[config.mk]
export PLATFORM = ihp-sg13g2
export DESIGN_NAME = writeonly_registers
export DESIGN_NICKNAME = d
export VERILOG_FILES = /design/src/rtl/writeonly_registers.sv
export SDC_FILE = /design/constraint.sdc
export NUM_CORES = 1
export LEC_CHECK = 0
export CAP_MARGIN = 20
export CORE_ASPECT_RATIO = 1.75
export CORE_MARGIN = 25
export CORE_UTILIZATION = 44
export DETAILED_ROUTE_END_ITERATION = 8
export DONT_BUFFER_PORTS = 1
export HOLD_SLACK_MARGIN = 0.02
export PLACE_DENSITY_LB_ADDON = 0.1
export SLEW_MARGIN = 15
export SYNTH_ARGS = -nofsm -noshare
export SYNTH_HDL_FRONTEND = slang
export SYNTH_SLANG_ARGS = --single-unit
[constraint.sdc]
create_clock -name clk -period 1.6 [get_ports clk]
set_input_delay 0.08 -clock clk [delete_from_list [all_inputs] [get_ports clk]]
set_output_delay 0.08 -clock clk [all_outputs]
set_load 0.02 [all_outputs]
[src/rtl/writeonly_registers.sv]
// Processor-written register bank with byte/half/word store merging and a per-register
// valid/ack/overrun handshake toward a peripheral. Define WRITEONLY_REGS_READBACK_EN to allow loads.
module writeonly_registers #(
  parameter int          ADDR_COUNT  = 1,
  parameter int          ADDR_START  = 0,
  parameter logic [31:0] RESET_VALUE = '0,
  parameter int          ADDR_W      = 32,
  localparam int         WORD_W      = 32,
  localparam int         MEM_COUNT_W = 3,
  localparam int         MEM_CODE_W  = 2
) (
  input  logic                         clk,
  input  logic                         reset,
  input  logic [ADDR_W-1:0]            i_req_addr,
  input  logic [MEM_COUNT_W-1:0]       i_req_count,
  input  logic                         i_req_wr_en,
  input  logic [WORD_W-1:0]            i_req_wr_data,
  output logic [WORD_W-1:0]            o_res_rd_data,
  output logic [MEM_CODE_W-1:0]        o_res_code,
  output logic [ADDR_COUNT*WORD_W-1:0] o_registers,
  output logic [ADDR_COUNT-1:0]        o_reg_valid,
  input  logic [ADDR_COUNT-1:0]        i_reg_ack,
  output logic [ADDR_COUNT-1:0]        o_reg_overrun
);

  localparam logic [MEM_COUNT_W-1:0] MEM_COUNT_NONE = 3'd0;
  localparam logic [MEM_COUNT_W-1:0] MEM_COUNT_BYTE = 3'd1;
  localparam logic [MEM_COUNT_W-1:0] MEM_COUNT_HALF = 3'd2;
  localparam logic [MEM_COUNT_W-1:0] MEM_COUNT_WORD = 3'd3;

  localparam logic [MEM_CODE_W-1:0] MEM_CODE_INVALID    = 2'd0;
  localparam logic [MEM_CODE_W-1:0] MEM_CODE_READ       = 2'd1;
  localparam logic [MEM_CODE_W-1:0] MEM_CODE_WRITE      = 2'd2;
  localparam logic [MEM_CODE_W-1:0] MEM_CODE_MISALIGNED = 2'd3;

  localparam int IDX_W = ADDR_W - 2;
  localparam logic [IDX_W-1:0] START_IDX = IDX_W'(ADDR_START);
  localparam logic [IDX_W:0]   END_IDX   = (IDX_W+1)'(ADDR_START + ADDR_COUNT);

  logic [ADDR_COUNT*WORD_W-1:0] regs_reg, regs_next;
  logic [ADDR_COUNT-1:0]        valid_reg, valid_next;
  logic [ADDR_COUNT-1:0]        overrun_reg, overrun_next;
  logic [WORD_W-1:0]            rd_data_reg, rd_data_next;
  logic [MEM_CODE_W-1:0]        code_reg, code_next;

  logic [IDX_W-1:0]      idx, local_idx;
  logic [1:0]            off;
  logic                  in_range, misaligned, known_count, resp_en, store;
  logic [WORD_W-1:0]     wr_mask, wr_lanes;
  logic [ADDR_COUNT-1:0] sel, store_hit, ack_hit;

  assign idx         = i_req_addr[ADDR_W-1:2];
  assign off         = i_req_addr[1:0];
  assign local_idx   = idx - START_IDX;
  assign in_range    = (idx >= START_IDX) && ({1'b0, idx} < END_IDX);
  assign misaligned  = ((i_req_count == MEM_COUNT_HALF) && off[0]) ||
                       ((i_req_count == MEM_COUNT_WORD) && (off != 2'd0));
  assign known_count = (i_req_count == MEM_COUNT_BYTE) || (i_req_count == MEM_COUNT_HALF) ||
                       (i_req_count == MEM_COUNT_WORD);
  assign resp_en     = (i_req_count != MEM_COUNT_NONE);

  // Store data is replicated across lanes; the mask picks which lanes land.
  always_comb begin
    wr_mask  = '0;
    wr_lanes = '0;
    case (i_req_count)
      MEM_COUNT_BYTE: begin
        wr_mask  = 32'h0000_00FF << {off, 3'b000};
        wr_lanes = {4{i_req_wr_data[7:0]}};
      end
      MEM_COUNT_HALF: begin
        wr_mask  = off[1] ? 32'hFFFF_0000 : 32'h0000_FFFF;
        wr_lanes = {2{i_req_wr_data[15:0]}};
      end
      MEM_COUNT_WORD: begin
        wr_mask  = 32'hFFFF_FFFF;
        wr_lanes = i_req_wr_data;
      end
      default: begin
        wr_mask  = '0;
        wr_lanes = '0;
      end
    endcase
  end

`ifdef WRITEONLY_REGS_READBACK_EN
  logic [WORD_W-1:0] sel_word, sel_shifted;

  always_comb begin
    sel_word = '0;
    for (int i = 0; i < ADDR_COUNT; i++) begin
      if (sel[i]) sel_word = regs_reg[i*WORD_W +: WORD_W];
    end
  end

  assign sel_shifted = sel_word >> {off, 3'b000};
`endif

  always_comb begin
    code_next    = MEM_CODE_INVALID;
    rd_data_next = '0;
    store        = 1'b0;
    if (misaligned) begin
      code_next = MEM_CODE_MISALIGNED;
    end else if (!in_range || !known_count) begin
      code_next = MEM_CODE_INVALID;
    end else if (i_req_wr_en) begin
      code_next = MEM_CODE_WRITE;
      store     = 1'b1;
    end else begin
`ifdef WRITEONLY_REGS_READBACK_EN
      code_next = MEM_CODE_READ;
      case (i_req_count)
        MEM_COUNT_BYTE: rd_data_next = {24'd0, sel_shifted[7:0]};
        MEM_COUNT_HALF: rd_data_next = {16'd0, sel_shifted[15:0]};
        default:        rd_data_next = sel_word;
      endcase
`else
      code_next = MEM_CODE_INVALID;
`endif
    end
  end

  // An ack consumes the pending value, so it also retires any overrun on that register.
  generate
    for (genvar gi = 0; gi < ADDR_COUNT; gi++) begin : g_reg
      assign sel[gi]       = in_range && (local_idx == IDX_W'(gi));
      assign store_hit[gi] = store && sel[gi];
      assign ack_hit[gi]   = i_reg_ack[gi] && valid_reg[gi];
      assign regs_next[gi*WORD_W +: WORD_W] = store_hit[gi]
          ? ((regs_reg[gi*WORD_W +: WORD_W] & ~wr_mask) | (wr_lanes & wr_mask))
          : regs_reg[gi*WORD_W +: WORD_W];
      assign valid_next[gi]   = store_hit[gi] | (valid_reg[gi] & ~ack_hit[gi]);
      assign overrun_next[gi] = (store_hit[gi] & valid_reg[gi] & ~i_reg_ack[gi]) |
                                (overrun_reg[gi] & ~ack_hit[gi]);
    end
  endgenerate

  always_ff @(posedge clk) begin
    if (reset) begin
      regs_reg    <= {ADDR_COUNT{RESET_VALUE}};
      valid_reg   <= '0;
      overrun_reg <= '0;
      rd_data_reg <= '0;
      code_reg    <= MEM_CODE_INVALID;
    end else begin
      regs_reg    <= regs_next;
      valid_reg   <= valid_next;
      overrun_reg <= overrun_next;
      if (resp_en) begin
        rd_data_reg <= rd_data_next;
        code_reg    <= code_next;
      end
    end
  end

  assign o_registers   = regs_reg;
  assign o_reg_valid   = valid_reg;
  assign o_reg_overrun = overrun_reg;
  assign o_res_rd_data = rd_data_reg;
  assign o_res_code    = code_reg;

endmodule
==> results of run 1 <==
-- metrics by stage --
| step | area, µm² | hold slack, ps | power, W | util | setup WS, ps |
|---|---|---|---|---|---|
| after CTS | 4714 | 23.38 | 0.001800 | 0.4898 | 606.8 |
| after global routing | 4795 | 20.50 | 0.001874 | 0.4983 | 222.4 |
| after floorplan | 4863 | 220.6 | 0.001380 | - | 557.9 |
| after detailed placement | 4496 | 181.3 | 0.001359 | 0.4672 | 361.7 |
| final | 4795 | 19.13 | 0.001793 | 0.4983 | 251.1 |
| after global placement | 4496 | 174.6 | 0.001358 | 0.4672 | 371.0 |
-- sequential cells by signal (all words and copies together) (netlist names) --
signal and cells:
o_res_code 2, o_reg_valid 1, o_reg_overrun 1, o_registers 32
-- cells in the final DEF, fill, tap and decap left out, types with 3 or more instances in the layout --
cell	instances
dfrbpq_1	36
o21ai_1	6
mux2_1	32
a22oi_1	17
nor2b_1	46
tiehi	36
buf_4	9
tielo	32
a21o_1	10
dlygate4sd3_1	9
nor2_1	20
nor3_1	17
nor4_1	5
a21oi_1	13
nand2_2	3
and2_1	17
inv_1	7
buf_1	4
-- final cells by class --
cell class,count,area [µm²]
Clock inverter,4,21.77
Sequential cell,36,1764
Timing Repair Buffer,13,176.0
Fill cell,593,4828
Clock buffer,9,130.6
Inverter,4,23.59
Multi-Input combinational cell,199,2186
Tie cell,68,493.5
-- cell families (layout without fill, tap and decap cells) --
family | Yosys count | count (layout)
AND/OR/NAND/NOR | 120 | 120
buffers and inverters | 53 | 30
AO/OA/AOI/OAI | 47 | 47
flip-flops | 36 | 36
multiplexers | 32 | 32
other | 2 | 68
-- where the power goes --
| part | total [W] | switching (W) | internal [W] |
|---|---|---|---|
| logic | 0.000150 | 0.0000957 | 0.0000543 |
| clock network | 0.000424 | 0.000211 | 0.000213 |
| registers | 0.00122 | 0.00000214 | 0.00122 |
| total | 0.00179 | 0.000308 | 0.00148 |
-- how the worst min path moves through the flow --
stage | start | endpoint | slack [ps] | cells past startpoint
2_1_floorplan | i_reg_ack | o_reg_valid | 220 | 3
6_report | reset | o_registers[8] | 20 | 2
3_5_place_dp | reset | o_res_code[0] | 180 | 1
3_3_place_gp | reset | o_reg_valid | 170 | 1
5_1_grt | reset | o_registers[28] | 20 | 2
4_1_cts | reset | o_registers[30] | 20 | 2
-- timing repair --
| action | in CTS | in global routing |
|---|---|---|
| setup endpoints to repair | 0 | 0 |
| hold endpoints to repair | 5 | 4 |
| hold buffers | 4 | 5 |
-- per-layer routing --
| metal | GRT usage | share of wire | up-vias |
|---|---|---|---|
| Metal1 | - | - | 1007 |
| Metal2 | 0.1695 | 0.48 | 868 |
| Metal3 | 0.1234 | 0.49 | 40 |
| Metal4 | 0 | 0.029 | 3 |
| Metal5 | 0 | 0.0027 | - |
-- critical path: stages --
cell,delay (ps)
or4_1,200
nor4_2,90
and4_1,310
nand2b_2,230
mux2_1,170
dlygate4sd3_1,380
==> impl_metrics.yaml, run 1 <==
synthesis:
  synth_comb_area_leader: "simple AND/OR/NAND/NOR gates"
  synth_mux_area_frac: 0.1325
  synth_warnings: 1
  synth_simple_gate_area_share: 0.2525
  synth_top_area_frac: 0.4024
  syn_area_um2: 4384
  synth_compound_area_frac: 0.1137
  ys.flop_type: "dfrbpq_1"
  yosys.area.top_type: "dfrbpq_1"
  ys_seq_area_frac: 0.4024
  syn_avg_cell_area_um2: 15.12
  ys_seq_elements: 36
  ys_top_cells_by_count: "buf_1 (46), nor2b_1 (46), dfrbpq_1 (36)"
  ys_top_cells_by_area: "dfrbpq_1 (40%), mux2_1 (13%), nor2b_1 (9.5%)"
  synth-xor-area-share: 0
  syn_inst: 290
  synth_cell_type_count: 29
floorplanning:
  dieHeight_um: 182.0
  dieArea_um2: 22840
  boundaryPins: 139
  row_count: 34
  core_um2: 9624
  start_util: 0.4555
  die_w_um: 125.5
  tapCellCount: 0
min_path:
  hold_class: "in -> reg"
sta:
  tns_ps: 0
  tightest_slew_ps: 303.8
  worst_clock_skew_ps: 2.220
  maxSlewViolCount: 0
  clock.fmax_ghz: 0.7414
  min_period_ps: 1349
  min_period_over_period: 0.8430
  slew_headroom: 0.8789
  hold_violations: 0
  rsz0062_at_grt: "no"
  setup_violations: 0
  drv_fanout: 0
clocking:
  cts.sinks: 36
  cts_max_level: 3
  tritoncts: "done"
  cts_root_buf: "buf_4"
  insertion_delay_ps: 220
  cts.clk_slew.worst_paths_ps: 40
  numCtsBuffers: 9
  cts_setup_buffers: 0
  clk_path_buf_depth: 2
  ctsResizeCount: 0
worst_setup_path:
  startpoint: "i_req_addr[19]"
  worstReg2RegEnd: "o_registers[3]"
  cp_max_fo: 8
  rrSetupSlack_ps: 660
  rr_worst_depth: 3
  cp.arrival_ps: 1450
  crit_path_end: "o_registers[3]"
  regToRegStartpoint: "o_registers[3]"
  cp-end-kind: "flop"
  path_class: "in -> reg"
  critPathLaunchType: "input port"
  required_ps: 1710
routing:
  metal4_length_um: 351
  routed-via-count: 1918
  vias_per_cell: 5.760
  antenna_left: 0
  drtIter0Drc: 116
  metal2_length_um: 5749
  routed_wl_um: 12080
  drc_errors: 0
  wl_metal3_um: 5940
  drt_pass1_iterations: 4
  wl_per_cell_um: 36.26
power_and_ir_drop:
  cellLeakagePower_nw: 311.3
  peakVddDrop_v: 0.002068
  p_per_area_nw_per_um2: 374.0
cells_and_area:
  stdcell_count: 333
  area_growth_pct: 9.396
  diodes: 0
  drive_above_1_share: 0.04805
  nets: 402
outcome:
  status: "finished, final reports clean"
global_routing:
  grt_use_total: 0.07209
  grt_pass1_wl_um: 16730
  grt_pass1_vias: 2017
  grt_overflow: 0
  antenna_found_initial: 0
  grt_max_degree: 50
place:
  dp_hpwl_um: 9815
  numPortBuffers: 0
  place.gp.congestion: 0.6288
  placedCellCount: 311
flow_run:
  drv_cap: 0
(Power assumes the default switching activity.)
==> run 2: changes to the inputs <==
clock period = 1.2 ns   (was 1.6 ns; I/O delays follow)
==> impl_metrics.yaml, run 2 (synthesis gave the netlist of run 1 again) <==
cells_and_area:
  register_area_um2: 1764
  postLayoutCoreUtil: 0.5092
  fillCellCount: 571
  layout_common_cells: "nor2b_1 (46), dfrbpq_1 (36), tiehi (36), mux2_1 (32), tielo (32)"
  largest_reg_flops: 32
  area_growth_pct: 11.80
  diodes: 0
  drive_above_1_share: 0.04942
  design_area_um2: 4901
  nets: 413
  final_common_cell: "nor2b_1"
  multiInputGateArea_um2: 2186
sta:
  tightest_slew_ps: 331.0
  holdWs_ps: 25.65
  setup_violations: 0
  maxSlewViolCount: 0
  tns_ps: 0
  rsz0062_at_grt: "no"
  min_period_ps: 1052
  slew_headroom: 0.8680
  min_period_over_period: 0.8763
  drv_fanout: 0
  clock.fmax_ghz: 0.9510
  worst_clock_skew_ps: 0.8046
  hold_violations: 0
min_path:
  holdPathEnd: "o_res_code[0]"
  whs_path_depth: 3
  hp-start: "i_req_count[0]"
  hold_class: "in -> reg"
floorplanning:
  dieArea_um2: 22840
  die_w_um: 125.5
  core_um2: 9624
  tapCellCount: 0
  boundaryPins: 139
  row_count: 34
  dieHeight_um: 182.0
  start_util: 0.4555
worst_setup_path:
  cp-end-kind: "flop"
  cp.arrival_ps: 1160
  path_class: "in -> reg"
  rrSetupSlack_ps: 590
  cp_max_fo: 8
  worstReg2RegEnd: "o_registers[17]"
  rr_worst_depth: 2
  regToRegStartpoint: "o_registers[17]"
  critPathLaunchType: "input port"
  required_ps: 1310
power_and_ir_drop:
  seqPwrFrac: 0.673
  p_clk_frac: 0.238
  p_per_area_nw_per_um2: 493.1
  cellLeakagePower_nw: 311.3
  finalPower_w: 0.002417
  swShare: 0.1773
  peakVddDrop_v: 0.004804
  p_comb_frac: 0.089
  p_int_w: 0.001988
  p_switching_w: 0.0004285
place:
  dpl-instance-area_um2: 4532
  dp_hpwl_um: 9622
  numPortBuffers: 0
  place.gp.congestion: 0.6229
global_routing:
  antenna_found_initial: 0
  grt_max_degree: 50
  grt_overflow: 0
  grt_pass1_vias: 2017
  grt_use_total: 0.07095
  grt_pass1_wl_um: 16530
routing:
  routed-via-count: 1954
  vias_per_cell: 5.680
  wl_per_cell_um: 34.86
  antenna_left: 0
  drt_pass1_iterations: 4
  drc_errors: 0
  routed_wl_um: 11990
  drtIter0Drc: 116
clocking:
  numCtsBuffers: 9
  cts_max_level: 3
  cts.sinks: 36
  cts_root_buf: "buf_4"
  clk_path_buf_depth: 2
  cts.clk_slew.worst_paths_ps: 40
  tritoncts: "done"
  insertion_delay_ps: 230
flow_run:
  drv_cap: 0
outcome:
  status: "finished, final reports clean"
==> run 2: cell count changes in the layout (fill, tap and decap cells not counted) <==
cell           delta
buf_1             +8
dlygate4sd3_1     +2
buf_4             +1
==> run 2: worst max-delay path, cell delays in order <==
cell and delay, ps:
dlygate4sd3_1 350, buf_1 140, buf_1 210, buf_1 220, nor2b_1 70, mux2_1 110
==> run 2: worst max path at each step <==
stage / from / end
floorplan: i_req_addr[19] / o_registers[16]
global placement: i_req_addr[19] / o_registers[20]
detailed placement: i_req_addr[19] / o_registers[23]
CTS: reset / o_registers[11]
global route: reset / o_registers[28]
finish: reset / o_registers[31]
==> run 2: metal layers <==
| layer | up-vias | global-route usage | part of all wire | wire (µm) |
|---|---|---|---|---|
| Metal4 | 0 | 0 | 0.036 | 432 |
| Metal1 | 1030 | - | - | - |
| Metal3 | 45 | 0.1229 | 0.51 | 6088 |
| Metal2 | 879 | 0.1649 | 0.46 | 5471 |
| Metal5 | - | 0 | 0 | 0 |
==> run 2: final cells by class <==
type / count / share of cell area
Tie cell: 68 / 0.1007
Inverter: 4 / 0.004813
Sequential cell: 36 / 0.3599
Clock inverter: 4 / 0.004443
Clock buffer: 9 / 0.02666
Timing Repair Buffer: 24 / 0.05739
Multi-Input combinational cell: 199 / 0.4461
==> run 2: power groups by stage <==
stage | Combinational (W) | Sequential (W) | Clock, W
2_1_floorplan | 0.000195 | 0.00164 | 0
3_3_place_gp | 0.000165 | 0.00165 | 0
3_5_place_dp | 0.000166 | 0.00165 | 0
4_1_cts | 0.000193 | 0.00163 | 0.000591
5_1_grt | 0.000240 | 0.00162 | 0.000651
6_report | 0.000216 | 0.00163 | 0.000575
==> run 2: metrics by stage <==
step	setup WS, ps	cells
floorplan	177.9	356
global placement	59.25	315
finish	148.5	344
CTS	196.2	335
global route	75.26	344
detailed placement	52.39	315
==> run 2: repair_timing <==
item | in CTS | in global routing
hold buffers | 7 | 4
setup buffers | 0 | 0
endpoints found under the hold margin | 30 | 4
gates resized for setup | 0 | 0
==> run 3: changes to the inputs <==
--- a/config.mk
+++ b/config.mk
@@ -7,5 +7,5 @@
 export LEC_CHECK = 0
 export CAP_MARGIN = 20
-export CORE_ASPECT_RATIO = 1.75
+export CORE_ASPECT_RATIO = 1.2
 export CORE_MARGIN = 25
 export CORE_UTILIZATION = 44
==> constraint.sdc (replaced) <==
create_clock -name clk -period 1.2 [get_ports clk]
set_input_delay 0.18 -clock clk [delete_from_list [all_inputs] [get_ports clk]]
set_output_delay 0.18 -clock clk [all_outputs]
set_load 0.02 [all_outputs]
==> impl_metrics.yaml, run 3 (synthesis gave the netlist of run 1 again) <==
outcome:
  status: "finished, final reports clean"
worst_setup_path:
  critPathLaunchType: "input port"
  worstReg2RegEnd: "o_registers[14]"
  cp-end-kind: "flop"
  required_ps: 1310
  rrSetupSlack_ps: 590
  rr_worst_depth: 2
  regToRegStartpoint: "o_registers[14]"
  cp_max_fo: 8
  cp.arrival_ps: 1070
  path_class: "in -> reg"
cells_and_area:
  final_common_cell: "nor2b_1"
  diodes: 0
  drive_above_1_share: 0.06006
  largest_reg_flops: 32
  nets: 402
  stdcell_count: 333
  fillCellCount: 578
  area_growth_pct: 9.437
  layout_common_cells: "nor2b_1 (46), dfrbpq_1 (36), tiehi (36), mux2_1 (32), tielo (32)"
  postLayoutCoreUtil: 0.5023
global_routing:
  grt_pass1_vias: 1890
  grt_max_degree: 50
  antenna_found_initial: 0
  grt_pass1_wl_um: 15280
  grt_overflow: 0
  grt_use_total: 0.06672
sta:
  drv_fanout: 0
  worst_clock_skew_ps: 0.1085
  maxSlewViolCount: 0
  setup_violations: 0
  tns_ps: 0
  slew_headroom: 0.8841
  tightest_slew_ps: 290.6
  setup_slack_ps: 241.8
  min_period_ps: 958.2
  rsz0062_at_grt: "no"
  min_period_over_period: 0.7985
  hold_violations: 0
  clock.fmax_ghz: 1.044
routing:
  wl_metal3_um: 5655
  metal2_length_um: 5471
  antenna_left: 0
  vias_per_cell: 5.498
  drc_errors: 0
  drtIter0Drc: 166
  wl_per_cell_um: 33.55
  routed_wl_um: 11170
  metal4_length_um: 44
  drt_pass1_iterations: 4
  routed-via-count: 1831
clocking:
  insertion_delay_ps: 230
  cts_setup_buffers: 0
  cts.sinks: 36
  numCtsBuffers: 9
  cts_root_buf: "buf_4"
  tritoncts: "done"
  cts.clk_slew.worst_paths_ps: 40
  ctsResizeCount: 0
  clk_path_buf_depth: 2
  cts_max_level: 3
  cts_hold_buf: 0
min_path:
  holdPathEnd: "o_reg_overrun"
  hold_class: "in -> reg"
  whs_path_depth: 2
  hp-start: "reset"
place:
  placedCellCount: 318
  dp_hpwl_um: 9367
  pre_cts_ws_ps: -5.480
  numPortBuffers: 0
  place.gp.congestion: 0.6304
power_and_ir_drop:
  cellLeakagePower_nw: 309.6
  finalPower_w: 0.002377
  peakVddDrop_v: 0.002806
  p_per_area_nw_per_um2: 495.4
floorplanning:
  boundaryPins: 139
  start_util: 0.4590
  dieHeight_um: 159.3
  tapCellCount: 0
  die_w_um: 141.1
  core_um2: 9551
  row_count: 28
  dieArea_um2: 22490
flow_run:
  drv_cap: 0
[run 3: cell count changes in the layout (fill, tap and decap cells not counted), sizes merged]
cell and change:
dlygate4sd3 -9, buf -2
[run 3: cell type report]
type                            count  area, µm²  area share
Multi-Input combinational cell    199       2186      0.4557
Sequential cell                    36       1764      0.3676
Tie cell                           68      493.5      0.1029
Timing Repair Buffer               13      177.8     0.03707
Clock buffer                        9      130.6     0.02723
Inverter                            4      23.59    0.004917
Clock inverter                      4      21.77    0.004539
[run 3: metrics by stage]
| stage | cell area [µm²] | hold WS (ps) |
|---|---|---|
| final | 4797 | 77.08 |
| after floorplan | 4863 | 320.6 |
| after CTS | 4765 | 29.22 |
| after detailed placement | 4612 | 275.0 |
| after global placement | 4612 | 271.4 |
| after global routing | 4797 | 73.20 |
[run 3: how the worst max path moves through the flow]
stage / from / end / slack (ps) / cells past startpoint
4_1_cts: i_req_addr[19] / o_registers[14] / 240 / 6
3_3_place_gp: i_req_addr[19] / o_registers[20] / 10 / 6
2_1_floorplan: i_req_addr[19] / o_registers[16] / 60 / 6
5_1_grt: i_req_addr[16] / o_registers[16] / 210 / 6
3_5_place_dp: i_req_addr[19] / o_registers[14] / -5 / 6
6_report: i_req_addr[19] / o_registers[16] / 240 / 6
[run 3: layer usage]
| metal | global-route usage | share of wire | up-vias |
|---|---|---|---|
| Metal1 | - | - | 1006 |
| Metal2 | 0.1524 | 0.49 | 806 |
| Metal3 | 0.1175 | 0.51 | 19 |
| Metal4 | 0 | 0.0039 | 0 |
| Metal5 | 0 | 0 | - |
[run 3: power breakdown]
part | total, W | switching, W | internal [W]
Clock | 0.000570 | 0.000286 | 0.000284
Sequential | 0.00163 | 0.00000306 | 0.00162
Combinational | 0.000180 | 0.000118 | 0.0000628
[run 3: critical path, cell delays in order]
cell     delay (ps)
or4_1           200
nor4_2           90
and4_1          280
nand2_2          90
buf_8           100
mux2_1          140
